--- src/rtl/imem_loader.sv ---
// imem_loader: boot-time loader that assembles a little-endian byte stream
// into 32-bit words, writes them to instruction memory from address 0 and
// holds the core in reset until the program is complete.
// Optional trailing XOR checksum byte: define IMEM_LOADER_CKSUM_EN.
module imem_loader #(
  parameter int unsigned DEPTH_WORDS = 256
) (
  input  logic        clk,
  input  logic        reset,
  input  logic        in_valid,
  input  logic [7:0]  in_byte,
  output logic        in_ready,
  output logic        mem_wr,
  output logic [31:0] mem_waddr,
  output logic [31:0] mem_wdata,
  output logic        core_hold,
  output logic        done,
  output logic        err
);

  typedef enum logic [2:0] {
    S_HDR0,
    S_HDR1,
    S_DATA,
    S_WRITE,
`ifdef IMEM_LOADER_CKSUM_EN
    S_CKS,
`endif
    S_DONE,
    S_ERR
  } state_t;

  state_t      state;
  state_t      state_n;
  logic [7:0]  cnt_lo;
  logic [15:0] cnt;
  logic [15:0] widx;
  logic [1:0]  lane;
  logic [15:0] hdr_n;
  logic        accept;
`ifdef IMEM_LOADER_CKSUM_EN
  logic [7:0]  cks;
`endif

  assign accept    = in_valid & in_ready;
  assign hdr_n     = {in_byte, cnt_lo};
  assign mem_waddr = {14'd0, widx, 2'b00};

  // Next-state decode
  always_comb begin
    state_n = state;
    case (state)
      S_HDR0: if (accept) state_n = S_HDR1;
      S_HDR1: begin
        if (accept) begin
          if (hdr_n == 16'd0) begin
`ifdef IMEM_LOADER_CKSUM_EN
            state_n = S_CKS;
`else
            state_n = S_DONE;
`endif
          end else if (32'(hdr_n) > DEPTH_WORDS) begin
            state_n = S_ERR;
          end else begin
            state_n = S_DATA;
          end
        end
      end
      S_DATA: if (accept && lane == 2'd3) state_n = S_WRITE;
      S_WRITE: begin
        if (16'(widx + 16'd1) == cnt) begin
`ifdef IMEM_LOADER_CKSUM_EN
          state_n = S_CKS;
`else
          state_n = S_DONE;
`endif
        end else begin
          state_n = S_DATA;
        end
      end
`ifdef IMEM_LOADER_CKSUM_EN
      S_CKS: if (accept) state_n = (in_byte == cks) ? S_DONE : S_ERR;
`endif
      S_DONE:  state_n = S_DONE;
      S_ERR:   state_n = S_ERR;
      default: state_n = S_HDR0;
    endcase
  end

  // State register and outputs registered from the next state
  always_ff @(posedge clk or negedge reset) begin
    if (!reset) begin
      state     <= S_HDR0;
      in_ready  <= 1'b1;
      mem_wr    <= 1'b0;
      core_hold <= 1'b1;
      done      <= 1'b0;
      err       <= 1'b0;
    end else begin
      state     <= state_n;
`ifdef IMEM_LOADER_CKSUM_EN
      in_ready  <= (state_n == S_HDR0) || (state_n == S_HDR1) ||
                   (state_n == S_DATA) || (state_n == S_CKS);
`else
      in_ready  <= (state_n == S_HDR0) || (state_n == S_HDR1) ||
                   (state_n == S_DATA);
`endif
      mem_wr    <= (state_n == S_WRITE);
      core_hold <= (state_n != S_DONE);
      done      <= (state_n == S_DONE);
      err       <= (state_n == S_ERR);
    end
  end

  // Header capture, word assembly and word index
  always_ff @(posedge clk or negedge reset) begin
    if (!reset) begin
      cnt_lo    <= 8'd0;
      cnt       <= 16'd0;
      widx      <= 16'd0;
      lane      <= 2'd0;
      mem_wdata <= 32'd0;
`ifdef IMEM_LOADER_CKSUM_EN
      cks       <= 8'd0;
`endif
    end else begin
      if (accept && state == S_HDR0) cnt_lo <= in_byte;
      if (accept && state == S_HDR1) cnt <= hdr_n;
      if (accept && state == S_DATA) begin
        lane <= 2'(lane + 2'd1);
        // lane 0 starts a new word; previous word stays visible until then
        if (lane == 2'd0) mem_wdata <= {24'd0, in_byte};
        else              mem_wdata[{lane, 3'b000} +: 8] <= in_byte;
`ifdef IMEM_LOADER_CKSUM_EN
        cks <= cks ^ in_byte;
`endif
      end
      if (state == S_WRITE) widx <= 16'(widx + 16'd1);
    end
  end

endmodule

--- config.mk ---
export PLATFORM = asap7
export DESIGN_NAME = imem_loader
export DESIGN_NICKNAME = d
export VERILOG_FILES = /design/src/rtl/imem_loader.sv
export SDC_FILE = /design/constraint.sdc
export NUM_CORES = 1
export LEC_CHECK = 0
export BUFFER_PORTS_ARGS = -buffer_cell BUFx2_ASAP7_75t_R
export CAP_MARGIN = 30
export CORE_MARGIN = 1
export CORE_UTILIZATION = 35
export CORNER = BC
export CTS_CLUSTER_DIAMETER = 15
export DETAILED_ROUTE_END_ITERATION = 12
export HOLD_SLACK_MARGIN = 8.0
export PLACE_DENSITY_LB_ADDON = 0.05
export SYNTH_ARGS = -nofsm -noshare
export SYNTH_HDL_FRONTEND = slang
export SYNTH_SLANG_ARGS = --single-unit
--- constraint.sdc ---
# times in ps, capacitances in fF
create_clock -name clk -period 335 [get_ports clk]
set_clock_uncertainty 10 [all_clocks]
set_input_delay 33.5 -clock clk [delete_from_list [all_inputs] [get_ports clk]]
set_output_delay 33.5 -clock clk [all_outputs]
set_load 5 [all_outputs]
--- asap7_excerpts/config.mk ---
# Some lines of asap7/config.mk
# The design's config.mk overrides what is set with ?=.
export DONT_USE_CELLS          = *x1p*_ASAP7* *xp*_ASAP7*
export DONT_USE_CELLS          += SDF* ICG*
export IO_PLACER_H             ?= M4
export IO_PLACER_V             ?= M5
export MIN_ROUTING_LAYER       ?= M2
export MIN_CLK_ROUTING_LAYER   ?= M4
export MAX_ROUTING_LAYER       ?= M7
--- asap7_excerpts/tech.lef ---
# Some lines of asap7/lef/asap7_tech_1x_201209.lef
LAYER M1
  TYPE ROUTING ;
  DIRECTION VERTICAL ;
  PITCH 0.036 ;
  WIDTH 0.018 ;
END M1
LAYER M2
  TYPE ROUTING ;
  DIRECTION HORIZONTAL ;
  WIDTH 0.018 ;
  PITCH 0.045 0.036 ;
END M2
LAYER M3
  TYPE ROUTING ;
  DIRECTION VERTICAL ;
  PITCH 0.036 ;
  WIDTH 0.018 ;
END M3
LAYER M4
  TYPE ROUTING ;
  DIRECTION HORIZONTAL ;
  PITCH 0.048 ;
  WIDTH 0.024 ;
END M4
LAYER M5
  TYPE ROUTING ;
  DIRECTION VERTICAL ;
  PITCH 0.048 ;
  WIDTH 0.024 ;
END M5
LAYER M6
  TYPE ROUTING ;
  DIRECTION HORIZONTAL ;
  PITCH 0.064 ;
  WIDTH 0.032 ;
END M6
LAYER M7
  TYPE ROUTING ;
  DIRECTION VERTICAL ;
  PITCH 0.064 ;
  WIDTH 0.032 ;
  TYPE ROUTING ;
  DIRECTION VERTICAL ;
END M7
# Some lines of asap7/lef/asap7sc7p5t_28_R_1x_220121a.lef
SITE asap7sc7p5t
  CLASS CORE ;
  SIZE 0.054 BY 0.270 ;
END asap7sc7p5t
--- asap7_excerpts/setRC.tcl ---
# Some lines of asap7/setRC.tcl
# kohm/um and fF/um, for estimates until the routed wires are extracted.
set_layer_rc -layer M2 -resistance 4.62311E-02 -capacitance 1.84542E-01
set_layer_rc -layer M3 -resistance 3.63251E-02 -capacitance 1.53955E-01
set_layer_rc -layer M4 -resistance 2.03083E-02 -capacitance 1.89434E-01
set_layer_rc -layer M5 -resistance 1.93005E-02 -capacitance 1.71593E-01
set_layer_rc -layer M6 -resistance 1.18619E-02 -capacitance 1.76146E-01
set_layer_rc -layer M7 -resistance 1.25311E-02 -capacitance 1.47030E-01
set_wire_rc -signal -resistance 3.23151E-02 -capacitance 1.73323E-01
set_wire_rc -clock -resistance 5.13971E-02 -capacitance 1.44549E-01
--- asap7_excerpts/cells.lib ---
/* Parts of the Liberty data used for synthesis and timing (excerpt, values as in the source).
   Cells: for some kinds of gate, the type with the most total area after synthesis (run 1). It also
   covers part of the worst setup path after synthesis (run 1). Some of that path's arcs have their
   delay table, with only the index points near the path's slews and loads. All files have the units
   and conditions of the first. Other cells, attributes and tables are omitted. */
/* asap7/lib/NLDM/asap7sc7p5t_AO_RVT_FF_nldm_211120.lib.gz */
library (asap7sc7p5t_AO_RVT_FF_nldm_211120) {
  delay_model : table_lookup;
  capacitive_load_unit (1,ff);
  leakage_power_unit : "1pW";
  time_unit : "1ps";
  voltage_unit : "1V";
  input_threshold_pct_fall : 50;
  input_threshold_pct_rise : 50;
  nom_temperature : 0;
  nom_voltage : 0.77;
  output_threshold_pct_fall : 50;
  output_threshold_pct_rise : 50;
  slew_lower_threshold_pct_fall : 10;
  slew_lower_threshold_pct_rise : 10;
  slew_upper_threshold_pct_fall : 90;
  slew_upper_threshold_pct_rise : 90;
  operating_conditions (PVT_0P77V_0C) {
    process : 1;
    temperature : 0;
    voltage : 0.77;
  }
  lu_table_template (delay_template_7x7_x1) {
    variable_1 : input_net_transition;
    variable_2 : total_output_net_capacitance;
  }
  cell (AO21x1_ASAP7_75t_R) {
    area : 0.08748;
    leakage_power () {
      value : 82.0151;
    }
    pin (Y) {
      direction : output;
      function : "(A1 * A2) + (B)";
      timing () {
        related_pin : "A1";
        timing_sense : positive_unate;
        timing_type : combinational;
        cell_rise (delay_template_7x7_x1) {
          index_1 ("10, 20");
          index_2 ("0.72, 1.44");
          values ( \
            "13.1817, 15.4555", \
            "14.6324, 16.9478" \
          );
        }
      }
    }
    pin (A1) {
      direction : input;
      capacitance : 0.620008;
    }
    pin (A2) {
      direction : input;
      capacitance : 0.634173;
    }
    pin (B) {
      direction : input;
      capacitance : 0.634463;
    }
  }
}
/* asap7/lib/NLDM/asap7sc7p5t_INVBUF_RVT_FF_nldm_220122.lib.gz */
library (asap7sc7p5t_INVBUF_RVT_FF_nldm_211120) {
  cell (INVx1_ASAP7_75t_R) {
    area : 0.04374;
    leakage_power () {
      value : 32.6162;
    }
    pin (Y) {
      direction : output;
      function : "!A";
    }
    pin (A) {
      direction : input;
      capacitance : 0.683716;
    }
  }
}
/* asap7/lib/NLDM/asap7sc7p5t_SIMPLE_RVT_FF_nldm_211120.lib.gz */
library (asap7sc7p5t_SIMPLE_RVT_FF_nldm_250407) {
  lu_table_template (delay_template_7x7) {
    variable_1 : input_net_transition;
    variable_2 : total_output_net_capacitance;
  }
  cell (AND3x1_ASAP7_75t_R) {
    area : 0.08748;
    pin (Y) {
      direction : output;
      function : "(A * B * C)";
      timing () {
        related_pin : "A";
        timing_sense : positive_unate;
        timing_type : combinational;
        cell_rise (delay_template_7x7) {
          index_1 ("5, 10, 20");
          index_2 ("0.72, 1.44");
          values ( \
            "16.0344, 18.6404", \
            "17.3127, 19.9042", \
            "19.8466, 22.4517" \
          );
        }
      }
    }
    pin (A) {
      direction : input;
      capacitance : 0.653322;
    }
    pin (B) {
      direction : input;
      capacitance : 0.612447;
    }
    pin (C) {
      direction : input;
      capacitance : 0.645417;
    }
  }
  cell (OR3x4_ASAP7_75t_R) {
    area : 0.13122;
    pin (Y) {
      direction : output;
      function : "(A) + (B) + (C)";
      timing () {
        related_pin : "C";
        timing_sense : positive_unate;
        timing_type : combinational;
        cell_fall (delay_template_7x7) {
          index_1 ("20, 40, 80");
          index_2 ("2.88, 5.76, 11.52");
          values ( \
            "36.7885, 40.1743, 45.6113", \
            "40.102, 43.4789, 48.9102", \
            "45.6716, 49.1467, 54.6932" \
          );
        }
      }
    }
    pin (A) {
      direction : input;
      capacitance : 0.654447;
    }
    pin (B) {
      direction : input;
      capacitance : 0.61331;
    }
    pin (C) {
      direction : input;
      capacitance : 0.642274;
    }
  }
  cell (XNOR2x2_ASAP7_75t_R) {
    area : 0.16038;
    cell_leakage_power : 154.365;
    leakage_power () {
      value : 154.365;
    }
    pin (Y) {
      direction : output;
      function : "(A * B) + (!A * !B)";
      timing () {
        related_pin : "A";
        timing_sense : non_unate;
        timing_type : combinational;
        cell_rise (delay_template_7x7) {
          index_1 ("10, 20, 40");
          index_2 ("1.44, 2.88");
          values ( \
            "21.8907, 24.1635", \
            "23.9129, 26.1828", \
            "26.8231, 29.0927" \
          );
        }
      }
    }
    pin (A) {
      direction : input;
      capacitance : 1.08224;
    }
    pin (B) {
      direction : input;
      capacitance : 1.01434;
    }
  }
}
/* asap7/lib/NLDM/asap7sc7p5t_SEQ_RVT_FF_nldm_220123.lib */
library (asap7sc7p5t_SEQ_RVT_FF_nldm_220123) {
  lu_table_template (delay_template_7x7) {
    variable_1 : input_net_transition;
    variable_2 : total_output_net_capacitance;
  }
  cell (DFFASRHQNx1_ASAP7_75t_R) {
    area : 0.37908;
    leakage_power () {
      value : 190.671;
    }
    pin (QN) {
      direction : output;
      function : "IQN";
      timing () {
        related_pin : "CLK";
        timing_sense : non_unate;
        timing_type : rising_edge;
        cell_fall (delay_template_7x7) {
          index_1 ("5, 10");
          index_2 ("2.88, 5.76");
          values ( \
            "46.7566, 56.3899", \
            "48.2945, 57.9249" \
          );
        }
      }
    }
    pin (CLK) {
      direction : input;
      capacitance : 0.503152;
    }
    pin (D) {
      direction : input;
      capacitance : 0.623429;
    }
    pin (RESETN) {
      direction : input;
      capacitance : 0.802909;
    }
    pin (SETN) {
      direction : input;
      capacitance : 1.16446;
    }
    ff (IQN,IQNN) {
      clear : "!SETN";
      clocked_on : "CLK";
      next_state : "!D";
      preset : "!RESETN";
    }
  }
}
# Use of the excerpt's cells after synthesis (run 1)
# synth_cells_by_type
lib_cell	n	area_um2
DFFASRHQNx1	82	31.085
XNOR2x2	27	4.330
AO21x1	45	3.937
INVx1	62	2.712
AND3x1	26	2.274
OR3x4	3	0.394
other types (27)	173	17.409
total	418	62.140

# Cell delays on the worst setup path before layout (run 1)
# No wires, ideal clock.
# synth_path_start
kind	register to register
launch_clk_at_ps	0.0
# synth_arcs
lib_cell	pins	edge_in_out	in_slew_ps	load_fF	arc_delay_ps	t_out_ps
DFFASRHQNx1	CLK -> QN	rise -> fall	0.0	4.12	49.4	49.4
OR5x2	C -> Y	fall -> fall	32.7	3.83	47.4	96.8
OR3x4	C -> Y	fall -> fall	20.6	1.66	35.4	132.2
XNOR2x2	A -> Y	fall -> rise	12.4	0.65	21.1	153.4
AND3x1	A -> Y	rise -> rise	6.6	1.03	17.6	170.9
AND5x2	E -> Y	rise -> rise	10.9	1.08	29.4	200.4
AND3x4	C -> Y	rise -> rise	11.2	4.45	23.4	223.8
AO21x1	A1 -> Y	rise -> rise	12.8	0.62	13.3	237.1
# synth_path_end
arrival_time_ps	237.1
t_required_ps	310.3
setup_slack_ps	73.2

==> impl_results.md, run 1 <==
- Chip Height: 15.32 µm
- Core area: 175.7 µm²
- Overall power: 1.350 mW
- Vias in the first global route: 3966
- Final Critical Period: 296.1 ps
- Worst Hold Class: primary input to async pin
- Drt total wl: 1.334 mm
- Die Width: 15.32 µm
- Cell count after synthesis: 418
- Finished Core Util: 0.4263
- Share of layout cells above drive strength 1: 0.3024
- Cts repair resizes: 0
- Worst-margin pin slew: 158.4 ps
- Critical Path Source Type: flop
- Clk sink count: 82
- Asr flop ratio synth: 1.000
- Post-synthesis cell area: 62.14 µm²
- DRC Markers: 0
- Largest net degree at the start of global routing: 45
- Fin crit share: 0.8839
- Ys Warns: 1
- GP Congestion: 0.5602
- Critical Path Sink Type: flop
- Most frequent cells after synthesis: DFFASRHQNx1 (82), INVx1 (62), AO21x1 (45), NOR2x1 (30), BUFx2 (29)
- Final setup fails: 0
- Yosys reg bits: 82
- N_diodes: 0
- Design Area, Final: 74.93 µm²
- P per Cell Area: 18020 nW/µm²
- Root Buffer Master: BUFx4
- Worst-skew pair later-pin latency: 48 ps
- Initial Util: 0.3536
- Synth top area cells: DFFASRHQNx1 (50%), XNOR2x2 (7.0%), AO21x1 (6.3%)
- DRT M2 WL: 557 µm
- Layout area overhead: 20.58%
- Post-Syn Area per Cell: 0.1487 µm²
- Setup repair bufs after CTS: 0
- Worst IR Drop VDD: 3428 µV
- CTS tree: built
- Unrepaired setup endpoints after global routing: false
- Highest routed layer: M5
- Grt ovf: 0
- Crit Path Class: flop to flop
- Clk buf depth: 2
- H-tree Lvls: 3
- Nets: 588
- CTS Hold Buffers Added: 16
- Setup TNS Final: 0 ps
- Final hold slack: 5.269 ps
- Max-cap viol count: 0
- Clock transition at the registers of the reported paths: 18 ps
- Ys flop type: DFFASRHQNx1
- WL/cell: 1.962 µm
- Port bufs: 63
- CTS buffer count: 9
- Drt via density: 6.137
- M4 Routed Length: 108 µm
- Status: finished, final reports clean
- Critical path data required time: 359 ps
- Register area share after synthesis: 0.5002
- Final ANT Viol Nets: 0
- Distinct cell type count after synthesis: 33
- Arrival @ worst endpoint: 320 ps
- CP max FO: 14
- Fmax: 3.377 GHz
- Max transition margin: 0.5050
- Most numerous cell in the Yosys netlist: DFFASRHQNx1
- Die footprint: 234.8 µm²
- Top-Level Pins: 80
- Post-DP Area: 71.65 µm²
- GRT Overall Usage: 0.07171
- Dpl hpwl: 943.8 µm
- Vias: 4173
- WL M3: 622 µm
- Initial DRT Pass Iterations: 2
- Hold Vio Cnt, Final: 0
- Placement Rows: 49
- Initial detailed-routing violation count: 106
- First-pass GRT wire length: 2.068 mm
- Area share of the largest cell type after synthesis: 0.5002
- LEAKAGE: 37.74 nW
- Area leader, netlist: DFFASRHQNx1
- Slew Limit Fails: 0
## layer usage
layer,up-vias,GRT usage
M3,199,0.1345
M4,51,0.02327
M1,1555,-
M7,-,0
M6,0,0
M5,0,0.02491
M2,2368,0.1706
## worst paths after layout
check | end | cells after the start | from | slack [ps]
min reg2reg | cnt[3]$_DFFE_PN0P_ | 1 | cnt[3]$_DFFE_PN0P_ | 32
max in group asynchronous | cnt[0]$_DFFE_PN0P_ | 3 | reset | 233
max | done$_DFF_PN0_ | 7 | widx[1]$_DFFE_PN0P_ | 39
min in group clk | mem_wdata[7]$_DFFE_PN0P_ | 3 | in_byte[7] | 10
min | widx[3]$_DFFE_PN0P_ | 2 | reset | 5
max reg2reg | done$_DFF_PN0_ | 7 | widx[1]$_DFFE_PN0P_ | 39
## critical path: stages (launching register included)
cell	delay (ps)
DFFASRHQNx1	60
OR5x2	60
OR3x4	40
XNOR2x2	22
AND3x1	18
AND5x2	30
AND3x4	24
AO21x1	14
## registers in the layout, summed over array words and instances, names as in the netlist
register	count
cnt	16
cnt_lo	8
core_hold	1
done	1
err	1
in_ready	1
lane	2
mem_wdata	32
mem_wr	1
state	3
widx	16
## layout by cell type (no fill, tap or decap), drive strengths merged, types with 8 or more instances in the layout
master / n
AND2: 14
AND3: 29
AO21: 45
AO22: 8
AOI21: 8
BUF: 99
DFFASRHQN: 82
INV: 64
NAND2: 12
NOR2: 30
OR2: 10
OR3: 13
TIEHI: 82
TIELO: 16
XNOR2: 28
## power by group
part	leakage [nW]	internal [mW]	switching [mW]
clock network	1.70	0.145	0.130
logic	26.6	0.229	0.351
registers	9.41	0.435	0.0599
total	37.7	0.809	0.541
## per-stage QoR
stage,std cells,setup slack (ps)
floorplan,514,73.18
finish,680,38.89
global placement,647,46.77
CTS,679,40.78
detailed placement,647,43.71
global route,680,35.48
## layout make-up
cell class | count | area, µm²
Timing Repair Buffer | 85 | 6.328
Sequential cell | 82 | 31.08
Tap cell | 98 | 2.858
Fill cell | 907 | 100.8
Clock buffer | 14 | 1.866
Multi-Input combinational cell | 239 | 25.62
Inverter | 62 | 2.712
Tie cell | 98 | 4.287
Clock inverter | 2 | 0.1750
## cells by family after synthesis
logic type,after synthesis,synth area share
compound gates,82,0.1373
flops,82,0.5002
other cells,2,0.001408
buf+inv,95,0.08611
simple gates,125,0.1922
xor+xnor,32,0.08282
No activity file was read; power rests on OpenSTA's default activity.
==> run 2, diff against run 1 <==
- clock period: 335 -> 350 ps (I/O delays scaled with it)
==> impl_results.md, run 2 (synthesis gave the netlist of run 1 again) <==
- Fmax: 3.396 GHz (was 3.377 GHz)
- Top Registers: mem_wdata: 32 flops, cnt: 16 flops, widx: 16 flops (unchanged)
- Critical path data required time: 374 ps (was 359 ps)
- GR Util M3: 0.1315 (was 0.1345)
- Unrepaired setup endpoints after global routing: false (unchanged)
- Setup TNS Final: 0 ps (unchanged)
- Internal: 0.7743 mW (was 0.8089 mW)
- Comb power frac: 0.427 (was 0.430)
- Multi-input gate area: 25.62 µm² (unchanged)
- Layout area overhead: 19.69% (was 20.58%)
- CTS tree: built (unchanged)
- Worst IR Drop VDD: 3120 µV (was 3428 µV)
- Dpl hpwl: 929.1 µm (was 943.8 µm)
- FF-to-FF End: state[2]$_DFF_PN0_ (was done$_DFF_PN0_)
- GRT Overall Usage: 0.07035 (was 0.07171)
- Initial detailed-routing violation count: 141 (was 106)
- Hold Vio Cnt, Final: 0 (unchanged)
- Worst Hold Class: primary input to async pin (unchanged)
- CP max FO: 14 (unchanged)
- Flop pwr share: 0.367 (about the same)
- M4 GRT Util: 0.02293 (was 0.02327)
- Core area: 175.7 µm² (unchanged)
- Die Width: 15.32 µm (unchanged)
- RR Startpoint: widx[1]$_DFFE_PN0P_ (unchanged)
- H-tree Lvls: 3 (unchanged)
- Largest Register: mem_wdata (unchanged)
- Max reg flops: 32 (unchanged)
- Grt ovf: 0 (unchanged)
- Worst r2r path cells: 7 (unchanged)
- WL/cell: 1.926 µm (was 1.962 µm)
- Nets: 581 (was 588)
- Fin crit share: 0.8413 (was 0.8839)
- Cts repair resizes: 0 (unchanged)
- DRC Markers: 0 (unchanged)
- Max transition margin: 0.5102 (was 0.5050)
- Max-cap viol count: 0 (unchanged)
- Drt total wl: 1.294 mm (was 1.334 mm)
- Port bufs: 63 (unchanged)
- Status: finished, final reports clean (unchanged)
- Slew Limit Fails: 0 (unchanged)
- Final setup fails: 0 (unchanged)
- Register Area: 31.08 µm² (unchanged)
- Worst setup margin: 55.55 ps (was 38.89 ps)
- LEAKAGE: 37.32 nW (was 37.74 nW)
- Critical Path Source Type: flop (unchanged)
- Root Buffer Master: BUFx4 (unchanged)
- Initial Util: 0.3536 (unchanged)
- Die footprint: 234.8 µm² (unchanged)
- P per Cell Area: 17350 nW/µm² (was 18020 nW/µm²)
- Clk buf depth: 2 (unchanged)
- Vias: 4104 (was 4173)
- Clk sink count: 82 (unchanged)
- Chip Height: 15.32 µm (unchanged)
- Arrival @ worst endpoint: 319 ps (was 320 ps)
- Drt via density: 6.107 (was 6.137)
- Fill count: 945 (was 907)
- Sw frac: 0.3998 (was 0.4008)
- Setup WS pre-CTS: 58.65 ps (was 43.71 ps)
- Worst-skew pair later-pin latency: 48 ps (about the same)
- GP Congestion: 0.5474 (was 0.5602)
- Initial DRT Pass Iterations: 2 (unchanged)
- Vias in the first global route: 3910 (was 3966)
- Placement Rows: 49 (unchanged)
- CTS buffer count: 9 (unchanged)
- Clock transition at the registers of the reported paths: 18 ps (about the same)
- GR peak layer: M2 (unchanged)
- Top-Level Pins: 80 (unchanged)
- Final ANT Viol Nets: 0 (unchanged)
- Sw power: 0.5157 mW (was 0.5410 mW)
- Register-to-Register Setup Slack: 56 ps (was 39 ps)
- First-pass GRT wire length: 2.037 mm (was 2.068 mm)
- Clock power frac: 0.206 (was 0.204)
- Largest net degree at the start of global routing: 45 (unchanged)
- Share of layout cells above drive strength 1: 0.2927 (was 0.3024)
- N_diodes: 0 (unchanged)
- Commonest cells after routing, fill and taps aside: DFFASRHQNx1 (82), TIEHIx1 (82), BUFx2 (75) (was DFFASRHQNx1 (82), TIEHIx1 (82), BUFx2 (81))
- Crit Path Class: flop to flop (unchanged)
- Grt M2 use: 0.1656 (was 0.1706)
- Final hold slack: 7.799 ps (was 5.269 ps)
- Worst-margin pin slew: 156.7 ps (was 158.4 ps)
- Critical Path Sink Type: flop (unchanged)
- Finished Core Util: 0.4232 (was 0.4263)
- Final Critical Period: 294.4 ps (was 296.1 ps)
## run 2: how the worst max path moves through the flow
stage                                    end  slack [ps]           startpoint
after floorplan               done$_DFF_PN0_          88  widx[2]$_DFFE_PN0P_
after global placement    state[2]$_DFF_PN0_          62  widx[1]$_DFFE_PN0P_
after detailed placement  state[2]$_DFF_PN0_          59  widx[1]$_DFFE_PN0P_
after CTS                 state[2]$_DFF_PN0_          56  widx[1]$_DFFE_PN0P_
after global routing      state[2]$_DFF_PN0_          49  widx[1]$_DFFE_PN0P_
final                     state[2]$_DFF_PN0_          56  widx[1]$_DFFE_PN0P_
## run 2: final cells by class
cell class / instances / share of cell area
Multi-Input combinational cell: 239 / 0.3444
Sequential cell: 82 / 0.4180
Clock inverter: 2 / 0.002352
Tie cell: 98 / 0.05764
Tap cell: 98 / 0.03842
Clock buffer: 13 / 0.02490
Timing Repair Buffer: 78 / 0.07783
Inverter: 62 / 0.03646
## run 2: timing repair
| action | CTS | global route |
|---|---|---|
| setup buffers | 0 | 0 |
| hold buffers | 11 | 1 |
| hold endpoints to repair | 60 | 1 |
## run 2: worst max-delay path, stage by stage (launching register included)
cell and delay (ps):
DFFASRHQNx1 60, OR5x2 60, OR3x4 39, XNOR2x2 22, AND3x1 18, AND5x2 30, AND3x4 24, AO21x1 14
## run 2: routing by layer
layer  routed length, µm  vias to the layer above
M3                   589                      203
M6                     0                        0
M5                    57                        0
M2                   554                     2310
M1                     -                     1541
M4                    93                       50
M7                     0                        -
## run 2: metrics by stage
stage / instance area, µm² / cells / power [mW]
3_3_place_gp: 71.47 / 645 / 1.032
6_report: 74.37 / 672 / 1.290
4_1_cts: 74.30 / 671 / 1.300
5_1_grt: 74.37 / 672 / 1.336
3_5_place_dp: 71.47 / 645 / 1.032
2_1_floorplan: 66.34 / 514 / 0.9144
## run 2: power by group through the flow
stage / sequential, mW / combinational [mW] / clock, mW
2_1_floorplan: 0.465 / 0.450 / 0
3_3_place_gp: 0.482 / 0.550 / 0
3_5_place_dp: 0.483 / 0.549 / 0
4_1_cts: 0.474 / 0.554 / 0.272
5_1_grt: 0.479 / 0.575 / 0.282
6_report: 0.474 / 0.550 / 0.266
==> run 3, diff against run 2 <==
- clock period: 350 -> 250 ps (I/O delays scaled with it)
==> impl_results.md, run 3 (synthesis gave the netlist of run 1 again) <==
- LEAKAGE: 41.48 nW (was 37.32 nW)
- Worst setup margin: -6.940 ps (was 55.55 ps)
- Initial DRT Pass Iterations: 3 (was 2)
- Clk sink count: 82 (unchanged)
- Commonest cells after routing, fill and taps aside: BUFx2 (92), DFFASRHQNx1 (82), TIEHIx1 (82) (was DFFASRHQNx1 (82), TIEHIx1 (82), BUFx2 (75))
- CP max FO: 6 (was 14)
- Vias in the first global route: 4130 (was 3910)
- Chip Height: 15.32 µm (unchanged)
- M4 Routed Length: 98 µm (was 93 µm)
- Fmax: 3.892 GHz (was 3.396 GHz)
- Unrepaired setup endpoints after global routing: true (was false)
- Worst r2r path cells: 7 (unchanged)
- Max transition margin: 0.7321 (was 0.5102)
- Final setup fails: 3 (was 0)
- Final ANT Viol Nets: 0 (unchanged)
- Crit Path Class: flop to flop (unchanged)
- DRT M2 WL: 598 µm (was 554 µm)
- Clock transition at the registers of the reported paths: 19 ps (was 18 ps)
- Worst-margin pin slew: 85.72 ps (was 156.7 ps)
- Slowest-stage cell, CP: DFFASRHQNx1 (unchanged)
- Root Buffer Master: BUFx4 (unchanged)
- CTS tree: built (unchanged)
- Hold path cells: 4
- Critical Path Source Type: flop (unchanged)
- Setup WS pre-CTS: -10.63 ps (was 58.65 ps)
- WL/cell: 1.994 µm (was 1.926 µm)
- First-pass GRT wire length: 2.202 mm (was 2.037 mm)
- Core area: 175.7 µm² (unchanged)
- Fin crit share: 1.028 (was 0.8413)
- Layout area overhead: 25.65% (was 19.69%)
- DRC Markers: 0 (unchanged)
- Largest net degree at the start of global routing: 40 (was 45)
- Grt ovf: 0 (unchanged)
- Worst-skew pair later-pin latency: 47 ps (was 48 ps)
- Drt via density: 6.046 (was 6.107)
- Arrival @ worst endpoint: 283 ps (was 319 ps)
- Hold Vio Cnt, Final: 0 (unchanged)
- Nets: 632 (was 581)
- GP Congestion: 0.5392 (was 0.5474)
- Setup TNS Final: -16.67 ps (was 0 ps)
- Overall power: 1.806 mW (was 1.290 mW)
- Die Width: 15.32 µm (unchanged)
- GRT Overall Usage: 0.07757 (was 0.07035)
- H-tree Lvls: 3 (unchanged)
- Placement Rows: 49 (unchanged)
- Critical Path Max Stage Delay: 49 ps (was 60 ps)
- Clk buf depth: 2 (unchanged)
- Fill count: 967 (was 945)
- Cts repair resizes: 0 (unchanged)
- Critical path cell sequence: OR5x2 > OR3x4 > XNOR2x2 > AND3x1 > AND5x2 > AND3x4 > AO21x1 (unchanged)
- Critical Path Sink Type: flop (unchanged)
- Critical path data required time: 276 ps (was 374 ps)
- WL M3: 699 µm (was 589 µm)
- Worst Hold Class: primary input to flop (was primary input to async pin)
- Initial Util: 0.3536 (unchanged)
- Dpl hpwl: 970.8 µm (was 929.1 µm)
- Worst IR Drop VDD: 4493 µV (was 3120 µV)
- Max-cap viol count: 0 (unchanged)
- Die footprint: 234.8 µm² (unchanged)
- Final Critical Period: 256.9 ps (was 294.4 ps)
- Largest Register: mem_wdata (unchanged)
- N_diodes: 0 (unchanged)
- Top Registers: mem_wdata: 32 flops, cnt: 16 flops, widx: 16 flops (unchanged)
- Drt total wl: 1.440 mm (was 1.294 mm)
- Port bufs: 63 (unchanged)
- P per Cell Area: 23130 nW/µm² (was 17350 nW/µm²)
- Slew Limit Fails: 0 (unchanged)
- Share of layout cells above drive strength 1: 0.3478 (was 0.2927)
- Max reg flops: 32 (unchanged)
- Top-Level Pins: 80 (unchanged)
- Most common cell after layout, fill and taps aside: BUFx2
- Vias: 4365 (was 4104)
- Failing checks: negative setup slack
- Status: complete, but fails checks (was finished, final reports clean)
- CTS buffer count: 9 (unchanged)
- Initial detailed-routing violation count: 135 (was 141)
==> run 3: through the flow <==
step | area (µm²) | hold slack, ps | instances | util
floorplan | 66.34 | -10.79 | 514 | -
global placement | 74.10 | 30.87 | 675 | 0.4216
detailed placement | 74.10 | 31.14 | 675 | 0.4216
CTS | 77.99 | 8.080 | 721 | 0.4438
global route | 78.08 | 8.435 | 722 | 0.4443
finish | 78.08 | 8.209 | 722 | 0.4443
==> run 3: per-layer routing <==
metal	track usage	share of wire
M4	0.02738	0.068
M3	0.1549	0.49
M5	0.02260	0.031
M7	0	0
M6	0	0
M2	0.1748	0.42
==> run 3: path summary, 6_finish.rpt <==
| kind | start | endpoint | slack (ps) |
|---|---|---|---|
| setup reg to reg | widx[0]$_DFFE_PN0P_ | done$_DFF_PN0_ | -7 |
| max in group asynchronous | reset | cnt[12]$_DFFE_PN0P_ | 175 |
| min in group asynchronous | reset | in_ready$_DFF_PN1_ | 13 |
| hold reg to reg | cnt[3]$_DFFE_PN0P_ | cnt[3]$_DFFE_PN0P_ | 31 |
| setup / recovery | widx[0]$_DFFE_PN0P_ | done$_DFF_PN0_ | -7 |
| hold / removal | in_byte[0] | mem_wdata[16]$_DFFE_PN0P_ | 8 |
==> run 3: timing repair <==
item | CTS | global route
endpoints found under the hold margin | 75 | 0
setup endpoints to repair | 5 | 5
pin swaps | 3 | 2
setup buffers | 4 | 1
gates cloned | 1 | 0
hold buffers | 27 | 0
==> run 3: final cells by class <==
class,instances,area [µm²],share of cell area
Tie cell,98,4.287,0.05490
Clock buffer,12,1.298,0.01662
Inverter,62,2.712,0.03473
Multi-Input combinational cell,240,25.73,0.3296
Tap cell,98,2.858,0.03660
Clock inverter,2,0.1604,0.002054
Timing Repair Buffer,128,9.944,0.1274
Sequential cell,82,31.08,0.3981
==> run 3: worst max-delay path: cells and delay by family, from the launching register on <==
family / cells / cell delay [ps]
simple gates: 5 / 150
flops: 1 / 49
xor+xnor: 1 / 21
compound gates: 1 / 14
==> run 3: where the power goes <==
group          switching (mW)  internal [mW]  leakage [nW]  total, mW
combinational           0.506          0.354          31.0      0.860
sequential             0.0657          0.582          9.41      0.648
clock                   0.170          0.128          1.11      0.298
total                   0.742           1.06          41.5       1.81
